$ cat src/rtl/inst_cache_ctrl.sv
// inst_cache_ctrl -- direct-mapped instruction cache controller.
// Drives an external tag RAM (combinational read) and data RAM. Lookup hits
// complete in zero cycles. Misses invalidate the line first, then refill it
// word by word from memory and finally mark it valid. This ordering means
// an abandoned refill can never leave a partially filled line that hits.
// Optional feature macro: ICACHE_FLUSH_EN (invalidate-all via the flush
// input). Without it, flush is ignored.
// Address split: {tag, index, word offset, 2'b00}; the tag spans
// `ITAGMSB:`ITAGLSB of the fetch address.

`ifndef ICACHE_INDEX
`define ICACHE_INDEX 4
`endif
`ifndef ICACHE_SIZE
`define ICACHE_SIZE 16
`endif

module inst_cache_ctrl #(
   parameter  int ADDR_W  = 32,
   parameter  int INDEX_W = `ICACHE_INDEX,
   parameter  int OFF_W   = 2,
   localparam int TAG_W   = ADDR_W - INDEX_W - OFF_W - 2
) (
   input  logic                     clock,
   input  logic                     reset_n,
   input  logic                     cpu_req,
   input  logic [ADDR_W-1:0]        cpu_addr,
   output logic                     cpu_ready,
   output logic [INDEX_W-1:0]       tag_index,
   output logic                     tag_we,
   output logic                     tag_valid_in,
   output logic [TAG_W-1:0]         tag_in,
   input  logic                     tag_valid_out,
   input  logic [TAG_W-1:0]         tag_out,
   output logic [INDEX_W+OFF_W-1:0] data_addr,
   output logic                     data_we,
   output logic [31:0]              data_wdata,
   output logic                     mem_req,
   output logic [ADDR_W-1:0]        mem_addr,
   input  logic                     mem_ack,
   input  logic [31:0]              mem_rdata,
   input  logic                     flush
);

   typedef enum logic [1:0] {
      IDLE   = 2'd0,
      REFILL = 2'd1,
      UPDATE = 2'd2
`ifdef ICACHE_FLUSH_EN
      ,
      FLUSH  = 2'd3
`endif
   } state_t;

   localparam logic [OFF_W-1:0] CNT_LAST = '1;

   state_t             state_r, state_nxt_s;
   logic [OFF_W-1:0]   cnt_r, cnt_nxt_s;
   logic [TAG_W-1:0]   tag_r, tag_nxt_s;
   logic [INDEX_W-1:0] index_r, index_nxt_s;

   logic [TAG_W-1:0]   cpu_tag_s;
   logic [INDEX_W-1:0] cpu_index_s;
   logic [OFF_W-1:0]   cpu_off_s;
   logic               hit_s;

`ifdef ICACHE_FLUSH_EN
   localparam logic [INDEX_W-1:0] FLUSH_LAST = INDEX_W'(`ICACHE_SIZE - 1);
   logic [INDEX_W-1:0] flush_cnt_r, flush_cnt_nxt_s;
   logic               flush_pend_r, flush_pend_nxt_s;
   logic               unused_addr_s;
   assign unused_addr_s = ^cpu_addr[1:0];
`else
   logic               unused_addr_s;
   assign unused_addr_s = ^{cpu_addr[1:0], flush};
`endif

   assign cpu_tag_s   = cpu_addr[ADDR_W-1 -: TAG_W];
   assign cpu_index_s = cpu_addr[OFF_W+2 +: INDEX_W];
   assign cpu_off_s   = cpu_addr[2 +: OFF_W];
   assign hit_s       = cpu_req & tag_valid_out & (tag_out == cpu_tag_s);

   // Refill address is always built from the latched line and word counter.
   assign mem_addr = {tag_r, index_r, cnt_r, 2'b00};

   // Next-state logic and RAM/CPU/memory port decode for every state.
   always_comb begin
      state_nxt_s  = state_r;
      cnt_nxt_s    = cnt_r;
      tag_nxt_s    = tag_r;
      index_nxt_s  = index_r;
      cpu_ready    = 1'b0;
      tag_index    = index_r;
      tag_we       = 1'b0;
      tag_valid_in = 1'b0;
      tag_in       = tag_r;
      data_addr    = {index_r, cnt_r};
      data_we      = 1'b0;
      data_wdata   = mem_rdata;
      mem_req      = 1'b0;
`ifdef ICACHE_FLUSH_EN
      flush_cnt_nxt_s  = flush_cnt_r;
      flush_pend_nxt_s = flush_pend_r;
`endif
      case (state_r)
         IDLE: begin
            tag_index = cpu_index_s;
            data_addr = {cpu_index_s, cpu_off_s};
            tag_in    = cpu_tag_s;
`ifdef ICACHE_FLUSH_EN
            if (flush || flush_pend_r) begin
               state_nxt_s      = FLUSH;
               flush_cnt_nxt_s  = '0;
               flush_pend_nxt_s = 1'b0;
            end else
`endif
            if (!cpu_req) begin
               state_nxt_s = IDLE;
            end else if (hit_s) begin
               cpu_ready = 1'b1;
            end else begin
               // Invalidate the victim line before any data word is overwritten.
               tag_we       = 1'b1;
               tag_valid_in = 1'b0;
               tag_nxt_s    = cpu_tag_s;
               index_nxt_s  = cpu_index_s;
               cnt_nxt_s    = '0;
               state_nxt_s  = REFILL;
            end
         end
         REFILL: begin
            mem_req = 1'b1;
`ifdef ICACHE_FLUSH_EN
            flush_pend_nxt_s = flush_pend_r | flush;
`endif
            if (mem_ack) begin
               data_we   = 1'b1;
               cnt_nxt_s = cnt_r + OFF_W'(1);
               if (cnt_r == CNT_LAST) begin
                  state_nxt_s = UPDATE;
               end else begin
                  state_nxt_s = REFILL;
               end
            end else begin
               state_nxt_s = REFILL;
            end
         end
         UPDATE: begin
            tag_we       = 1'b1;
            tag_valid_in = 1'b1;
            tag_in       = tag_r;
            state_nxt_s  = IDLE;
`ifdef ICACHE_FLUSH_EN
            flush_pend_nxt_s = flush_pend_r | flush;
`endif
         end
`ifdef ICACHE_FLUSH_EN
         FLUSH: begin
            tag_index       = flush_cnt_r;
            tag_we          = 1'b1;
            tag_valid_in    = 1'b0;
            flush_cnt_nxt_s = flush_cnt_r + INDEX_W'(1);
            if (flush_cnt_r == FLUSH_LAST) begin
               state_nxt_s = IDLE;
            end else begin
               state_nxt_s = FLUSH;
            end
         end
`endif
         default: begin
            state_nxt_s = IDLE;
         end
      endcase
   end

   // State, word counter and latched line address registers.
   always_ff @(posedge clock or negedge reset_n) begin
      if (!reset_n) begin
         state_r <= IDLE;
         cnt_r   <= '0;
         tag_r   <= '0;
         index_r <= '0;
      end else begin
         state_r <= state_nxt_s;
         cnt_r   <= cnt_nxt_s;
         tag_r   <= tag_nxt_s;
         index_r <= index_nxt_s;
      end
   end

`ifdef ICACHE_FLUSH_EN
   // Invalidate-all sweep counter and flush request held while busy.
   always_ff @(posedge clock or negedge reset_n) begin
      if (!reset_n) begin
         flush_cnt_r  <= '0;
         flush_pend_r <= 1'b0;
      end else begin
         flush_cnt_r  <= flush_cnt_nxt_s;
         flush_pend_r <= flush_pend_nxt_s;
      end
   end
`endif

endmodule

$ cat config.mk
export PLATFORM = ihp-sg13g2
export DESIGN_NAME = inst_cache_ctrl
export DESIGN_NICKNAME = d
export VERILOG_FILES = /design/src/rtl/inst_cache_ctrl.sv
export SDC_FILE = /design/constraint.sdc
export NUM_CORES = 1
export LEC_CHECK = 0
export BUFFER_PORTS_ARGS = -buffer_cell sg13g2_buf_4
export CORE_MARGIN = 22
export CORE_UTILIZATION = 41
export DETAILED_ROUTE_END_ITERATION = 8
export MAX_ROUTING_LAYER = Metal4
export PLACE_DENSITY = 0.82
export SYNTH_ARGS = -nofsm -noshare
export SYNTH_HDL_FRONTEND = slang
export SYNTH_SLANG_ARGS = --single-unit
$ cat constraint.sdc
create_clock -name clock -period 1.6 [get_ports clock]
set_input_delay 0.24 -clock clock [delete_from_list [all_inputs] [get_ports clock]]
set_output_delay 0.24 -clock clock [all_outputs]
set_load 0.05 [all_outputs]
==> reports/metrics.csv, run 1 <==
metric,value,unit
netlist_area,3770,um2
fin_setup_tns,0,ns
period_needed,1.51,ns
synth_compound_area_share,2.60,%
num_rows,25,
design_power_total,5750,uW
start_util,41.7,%
syn-instance-count,207,
synth-simple-area-share,9.68,%
port_buffers,127,
ys_seq_elements,32,
rsz0062_at_grt,false,
outcome,finished clean,
synth.most_common_cell,mux2_1,
overflow,0,
dpl.hpwl,9160,um
final_cells,318,
fillers,460,
antennaDiodeCount,0,
synth_common_cells,"mux2_1, buf_1, dfrbpq_1, xnor2_1, xor2_1",
critical_path_arrival,1.27,ns
drt-total-wl,10400,um
cts-htree-levels,3,
hp-class,primary input to flip-flop,
synth_top_area_share,41.6,%
synth_comb_area_leader,multiplexers,
critical_path.cell_chain,buf_4 > xnor2_1 > nand4_1 > or4_1 > o21ai_1 > buf_4 > nand2b_1 > buf_4,
track_usage,10.2,%
maxCapViolCount,0,
synthMuxAreaShare,27.5,%
via_per_inst,5.69,
powerDensity,1020,nW/um2
cts_buffers,9,
final.setup_skew,0.00308,ns
path_clk_slew,0.04,ns
die_h,140,um
die_x,140,um
via_count,1808,
synth_xor_area_share,8.86,%
ant_nets,0,
fp.dieArea,19600,um2
vdd_ir_drop_max,8.97,mV
grt_antenna_before_repair,0,
worstPathMaxFanout,3,
detail_route.iter0.violations,103,
cts_tree,built,
tightest_slew,0.248,ns
core_region_area,9030,um2
dp_cells,307,
worstPathRequired,1.36,ns
cp-start-kind,primary input,
yosys_warnings,1,
postSynthAreaPerCell,18.2,um2
drv_fanout,0,
hold_viol,0,
grt_pass1_vias,1998,
synth_ff_type,dfrbpq_1,
final_layout_size_suffix_gt1_share,46.2,%
grt_first_pass_wirelength,14900,um
io-pin-count,197,
drc,0,
period_share,94.6,%
grt_start_max_net_pins,9,
leakage,0.265,uW
cp-end-kind,primary output,
gp_congestion,0.782,
cpMostUsedCell,buf_4,
cts_max_path_buffers,2,
max_freq,0.660,GHz
slew_viol_final,0,
area_growth,49.1,%
clockRootBuffer,buf_4,
synth-seq-area-share,41.6,%
yosysUniqueCellTypes,27,
clock_latency,0.22,ns
crit_path_top_delay_cell,or4_1,
dp_slack,0.0182,ns
reg2reg_slack,0.42,ns
crit_path_max_incr_delay,0.25,ns
finalNetCount,414,
yosys-top-cells-area,"dfrbpq_1, mux2_1, buf_1",
hold_ws,0.219,ns
synth_top_cell_by_area,dfrbpq_1,
routedWlPerCell,32.8,um
crit_type,primary input to primary output,
setup_slack,0.0856,ns
max-slew-margin-rel,90.1,%
taps,0,
setup_viol,0,
cts_sinks,32,
drtPass1Iterations,4,
## cell usage in the layout, fill, tap and decap left out
master	count
inv_1	3
buf_4	138
or4_1	2
a21o_1	1
nor4_1	3
nand4_1	6
and2_1	3
nor2b_1	5
a21oi_1	1
a22oi_1	2
nand3_1	2
xor2_1	11
nand2b_1	2
or3_1	1
nand2_1	5
nor2_1	2
mux2_1	57
xnor2_1	12
buf_2	5
buf_1	8
and4_1	1
tielo	2
buf_8	3
nor4_2	1
nor3_1	3
o21ai_1	6
dfrbpq_1	32
and3_1	1
## worst max-delay path, delay by kind of cell
kind / cells / cell delay [ns]
simple gates: 3 / 0.44
buf+inv: 3 / 0.31
xor+xnor: 1 / 0.13
compound gates: 1 / 0.14
## final timing paths
check	end	startpoint	cells after the start
max	tag_we	cpu_addr[24]	8
min reg2reg	index_r[2]$_DFFE_PN0P_	index_r[2]$_DFFE_PN0P_	1
min	tag_r[15]$_DFFE_PN0P_	cpu_addr[23]	2
max in group asynchronous	tag_r[21]$_DFFE_PN0P_	reset_n	3
min in group asynchronous	tag_r[0]$_DFFE_PN0P_	reset_n	1
max reg2reg	tag_r[17]$_DFFE_PN0P_	state_r[0]$_DFFE_PN0P_	7
## stage by stage
stage	instance area, um2	utilization, %
5_1_grt	5620	62.2
3_3_place_gp	5470	60.6
2_1_floorplan	3780	-
4_1_cts	5600	62.0
3_5_place_dp	5470	60.6
6_report	5620	62.2
## sequential cells by signal (all words and copies together) (netlist names)
name     count
state_r      2
cnt_r        2
tag_r       24
index_r      4
## cells by family after synthesis
group           Yosys count
buf+inv                  47
simple gates             37
compound gates           10
other cells               1
xor+xnor                 23
mux                      57
flops                    32
## cell type report
cell class                 instances  area (um2)  area share, %
timing repair buffer             145        2050           36.4
clock buffer                       9         131           2.33
sequential                        32        1570           27.9
multi-input combinational        127        1840           32.8
inverter                           3        16.3          0.291
tie                                2        14.5          0.258
## metal layers
metal,wire length (um),vias to the layer above,global-route usage (%)
Metal5,0,-,-
Metal4,102,0,0.241
Metal3,5110,38,12.4
Metal2,5230,835,17.1
Metal1,-,935,-
## what timing repair did
| item | CTS | global route |
|---|---|---|
| resized for setup | 0 | 2 |
| setup buffers | 0 | 2 |
| endpoints found under the hold margin | 0 | 0 |
| hold buffers | 0 | 0 |
| endpoints found under the setup margin | 0 | 14 |
## where the power goes
| group | switching, uW | internal, uW |
|---|---|---|
| Clock | 180 | 205 |
| Sequential | 215 | 1610 |
| Combinational | 2080 | 1460 |
| Total | 2480 | 3270 |
Power figures use the tool's default switching activity.
==> run 2: changes to the inputs <==
==> constraint.sdc (replaced) <==
create_clock -name clock -period 1.4 [get_ports clock]
set_input_delay 0.21 -clock clock [delete_from_list [all_inputs] [get_ports clock]]
set_output_delay 0.21 -clock clock [all_outputs]
set_load 0.05 [all_outputs]
==> run 2 against run 1 <==
Against the previous run: the flow now finishes with violations (negative setup slack); count of clock-buffer cells in the layout unchanged; cell count is 7.2% higher; via count is 0.33% higher; die area is the same; cell area grew 3.6%; utilization up 2.3 points; flip-flop and latch count stayed put; sequential power up 14%; combinational power up 15%.
==> reports/metrics.csv, run 2 (synthesis results as in run 1) <==
metric,value,unit
setup_viol,1,
final_cells,341,
ant_nets,0,
finalNetCount,437,
via_per_inst,5.32,
crit_type,primary input to primary output,
tightest_slew,0.239,ns
dp_cells,327,
largest_register_ffs,24,
max_freq,0.714,GHz
critical_path_arrival,1.19,ns
design_area,5820,um2
final_common_cell,buf_4,
clock_latency,0.22,ns
antennaDiodeCount,0,
fillers,461,
overflow,0,
drt-total-wl,10600,um
powerDensity,1130,nW/um2
period_needed,1.40,ns
cts_max_path_buffers,2,
worstPathMaxFanout,2,
final_layout_size_suffix_gt1_share,43.4,%
critical_path.cell_chain,buf_4 > xnor2_1 > nand4_1 > or4_1 > o21ai_1 > buf_4 > nand2b_1 > buf_4,
hold_viol,0,
crit_end,tag_we,
cts_tree,built,
via_count,1814,
final.setup_skew,0.00690,ns
drc,0,
drv_fanout,0,
placed_area,5620,um2
hold_ws,0.184,ns
drtPass1Iterations,4,
track_usage,10.2,%
core_region_area,9030,um2
grt_first_pass_wirelength,15000,um
num_rows,25,
cp-start-kind,primary input,
grt_start_max_net_pins,9,
io-pin-count,197,
cts-htree-levels,3,
detail_route.iter0.violations,91,
fp.dieArea,19600,um2
top_regs,"tag_r x24, index_r x4",
rsz0062_at_grt,true,
startpoint,tag_out[2],
multi_input_area,1860,um2
grt_antenna_before_repair,0,
slew_viol_final,0,
cts_buffers,9,
routedWlPerCell,31.0,um
leakage,0.253,uW
setup_slack,-0.00109,ns
start_util,41.7,%
top_register,tag_r,
cp-end-kind,primary output,
worstPathRequired,1.19,ns
violations,negative setup slack,
reg2reg_slack,0.28,ns
crit_path_top_delay_cell,or4_1,
maxCapViolCount,0,
clockRootBuffer,buf_4,
dpl.hpwl,9150,um
max-slew-margin-rel,90.5,%
die_h,140,um
cts_sinks,32,
period_share,100,%
cpMostUsedCell,buf_4,
die_x,140,um
final_cell_mix,"buf_4, mux2_1, buf_1, dfrbpq_1, xnor2_1",
path_clk_slew,0.04,ns
area_growth,54.5,%
regArea,1570,um2
taps,0,
r2r_cells,7,
hp-class,primary input to flip-flop,
port_buffers,127,
crit_path_max_incr_delay,0.23,ns
outcome,finished with violations,
reg2reg_to,index_r[3]$_DFFE_PN0P_,
gp_congestion,0.728,
grt_pass1_vias,1993,
worstReg2RegStart,state_r[1]$_DFFE_PN0P_,
vdd_ir_drop_max,11.6,mV
## run 2: cell count changes in the layout (fill, tap and decap cells not counted), sizes merged
| cell | before | now |
|---|---|---|
| buf | 154 | 177 |
## run 2: area by class of cell
class                   count  share of cell area (%)
tie cells                   2                   0.249
flip-flops and latches     32                    27.0
multi-input cells         127                    31.9
repair buffers            168                    38.4
inverters                   3                   0.281
clock buffers               9                    2.24
## run 2: power by group
group	switching [uW]	internal, uW
Combinational	2390	1700
Sequential	231	1840
Clock	217	235
Total	2830	3770
## run 2: timing repair
action	CTS	global route
endpoints found under the setup margin	34	50
hold buffers	0	0
gates resized for setup	2	4
setup buffers	4	2
pin swaps	6	8
## run 2: per-layer routing
layer	wire length [um]	vias to the layer above	track usage (%)	part of all wire (%)
Metal3	4820	37	12.1	46
Metal4	153	0	0.193	1.4
Metal1	-	983	-	-
Metal5	0	-	-	0
Metal2	5610	794	17.7	53
## run 2: worst min-delay path by stage
stage	from	end	slack [ns]	depth (start not counted)
detailed placement	tag_r[4]$_DFFE_PN0P_	tag_r[4]$_DFFE_PN0P_	0.32	1
floorplan	reset_n	cnt_r[0]$_DFFE_PN0P_	0.31	0
finish	cpu_addr[31]	tag_r[23]$_DFFE_PN0P_	0.18	2
CTS	cpu_addr[31]	tag_r[23]$_DFFE_PN0P_	0.18	2
global route	cpu_addr[31]	tag_r[23]$_DFFE_PN0P_	0.17	2
global placement	tag_r[8]$_DFFE_PN0P_	tag_r[8]$_DFFE_PN0P_	0.32	1
## run 2: metrics by stage
step	utilization [%]	TNS, ns	power, uW	setup slack [ns]
detailed placement	62.2	-0.801	6190	-0.0584
floorplan	-	-0.0991	4670	-0.0713
CTS	64.1	0	6660	0.000293
finish	64.5	-0.00109	6600	-0.00109
global route	64.5	-0.184	6870	-0.0651
global placement	62.2	-0.620	6140	-0.0483
## run 2: worst max-delay path, delay by kind of cell
family / cells / cell delay, ns
compound gates: 1 / 0.12
xor+xnor: 1 / 0.12
buf+inv: 3 / 0.31
simple gates: 3 / 0.42
==> run 3: changes to the inputs <==
--- a/config.mk
+++ b/config.mk
@@ -6,11 +6,13 @@
 export NUM_CORES = 1
 export LEC_CHECK = 0
 export BUFFER_PORTS_ARGS = -buffer_cell sg13g2_buf_4
+export CELL_PAD_IN_SITES_DETAIL_PLACEMENT = 0
+export CELL_PAD_IN_SITES_GLOBAL_PLACEMENT = 2
 export CORE_MARGIN = 22
-export CORE_UTILIZATION = 41
+export CORE_UTILIZATION = 23
 export DETAILED_ROUTE_END_ITERATION = 8
 export MAX_ROUTING_LAYER = Metal4
-export PLACE_DENSITY = 0.82
+export PLACE_DENSITY_LB_ADDON = 0.1
 export SYNTH_ARGS = -nofsm -noshare
 export SYNTH_HDL_FRONTEND = slang
 export SYNTH_SLANG_ARGS = --single-unit
==> run 3 against run 2 <==
Against the previous run: sequential power is essentially flat; power grew 0.85%; utilization shrank 26 points; critical endpoint is now cpu_ready; the flow now finishes without violations; routed wire length grew 11%.
==> reports/metrics.csv, run 3 (synthesis results as in run 1) <==
metric,value,unit
outcome,finished clean,
crit_family,simple AND/OR/NAND/NOR gates,
switchingPower,2850,uW
dp_cells,346,
crit_type,primary input to primary output,
rsz0062_at_grt,true,
top_register,tag_r,
fillers,1012,
antennaDiodeCount,0,
overflow,0,
dp_slack,-0.128,ns
period_share,99.5,%
drtPass1Iterations,2,
clockRootBuffer,buf_4,
setup_slack,0.00735,ns
final_common_cell,buf_4,
via_count,1914,
critical_path.cell_chain,buf_4 > xnor2_1 > nand4_1 > or4_1 > buf_2 > nor4_2 > buf_8,
metal4_wirelength,74,um
die_h,172,um
clock_latency,0.22,ns
final_cells,372,
utilization,38.5,%
largest_register_ffs,24,
die_x,172,um
wl_metal3,5900,um
max-slew-margin-rel,89.7,%
path_clk_slew,0.04,ns
postCtsHoldBufs,0,
detail_route.iter0.violations,43,
design_power_total,6660,uW
crit_path_top_delay_cell,or4_1,
setup_viol,0,
cp-start-kind,primary input,
final_cell_mix,"buf_4, buf_1, mux2_1, dfrbpq_1, xnor2_1",
multi_input_area,1860,um2
grt_pass1_vias,2265,
ant_nets,0,
core_region_area,15900,um2
design_area,6130,um2
via_per_inst,5.15,
crit_path_max_incr_delay,0.24,ns
p_comb_share,62.1,%
hp-class,primary input to flip-flop,
highest_layer,Metal4,
num_rows,33,
track_usage,7.71,%
drt-total-wl,11800,um
drc,0,
leakage,0.663,uW
cp-end-kind,primary output,
hold_viol,0,
worstPathRequired,1.19,ns
cts_max_path_buffers,2,
grt_start_max_net_pins,9,
final.setup_skew,0.00225,ns
critical_path_arrival,1.18,ns
routedWlPerCell,31.7,um
p_clk_share,6.8,%
final_layout_size_suffix_gt1_share,41.1,%
top_regs,"tag_r x24, index_r x4",
cts-htree-levels,3,
tightest_slew,0.259,ns
slew_viol_final,0,
grt_antenna_before_repair,0,
p_seq_share,31.1,%
dpl.hpwl,10200,um
p_sw_share,42.8,%
port_buffers,127,
start_util,23.7,%
finalNetCount,468,
critPathBufInv,3,
max_freq,0.718,GHz
reg2reg_slack,0.30,ns
gp_congestion,0.682,
fp.dieArea,29600,um2
regArea,1570,um2
powerDensity,1090,nW/um2
cts_tree,built,
cts_sinks,32,
grt_first_pass_wirelength,17300,um
maxCapViolCount,0,
io-pin-count,197,
drv_fanout,0,
period_needed,1.39,ns
taps,0,
cts_buffers,9,
vdd_ir_drop_max,7.73,mV
area_growth,62.6,%
worstPathMaxFanout,2,
intPower,3810,uW
placed_area,5740,um2
drt-metal2-wl,5820,um
## run 3: repair_timing
| action | 4_1_cts | 5_1_grt |
|---|---|---|
| pin swaps | 11 | 9 |
| resized for setup | 7 | 9 |
| cloned | 0 | 0 |
| setup buffers | 16 | 4 |
| setup endpoints to repair | 29 | 31 |
## run 3: worst register-to-register path: stages, from the launching register on
cell      delay [ns]
dfrbpq_1        0.18
nor2_1          0.15
and2_1          0.13
o21ai_1         0.06
buf_2           0.09
buf_1           0.06
buf_2           0.09
buf_8           0.09
mux2_1          0.13
## run 3: final timing paths
check,start,endpoint,depth (start not counted)
worst max-delay path,cpu_addr[25],cpu_ready,7
worst min-delay path,cpu_addr[5],index_r[1]$_DFFE_PN0P_,2
worst max register to register,state_r[0]$_DFFE_PN0P_,tag_r[7]$_DFFE_PN0P_,8
worst min register to register,tag_r[10]$_DFFE_PN0P_,tag_r[10]$_DFFE_PN0P_,1
max in group asynchronous,reset_n,tag_r[4]$_DFFE_PN0P_,2
min in group asynchronous,reset_n,tag_r[21]$_DFFE_PN0P_,1
## run 3: cell type report
class	instances	area share [%]
tie cells	2	0.237
clock buffers	9	2.13
multi-input cells	127	30.4
flip-flops and latches	32	25.6
repair buffers	199	41.4
inverters	3	0.267
## run 3: power groups by stage
stage | Sequential (uW) | Clock, uW | Combinational, uW
after floorplan | 2730 | 0 | 1940
after global placement | 2080 | 0 | 4160
after detailed placement | 2090 | 0 | 4130
after CTS | 2080 | 474 | 4180
after global routing | 2120 | 515 | 4350
final | 2070 | 454 | 4140
## run 3: metrics by stage
step	hold slack [ns]	TNS (ns)
floorplan	0.307	-0.0991
finish	0.182	0
global route	0.150	-1.37
detailed placement	0.323	-2.68
global placement	0.322	-2.94
CTS	0.166	-0.0147
## run 3: routing by layer
| layer | vias up | track usage (%) |
|---|---|---|
| Metal5 | - | - |
| Metal4 | 0 | 0.220 |
| Metal3 | 26 | 9.93 |
| Metal2 | 842 | 12.3 |
| Metal1 | 1046 | - |
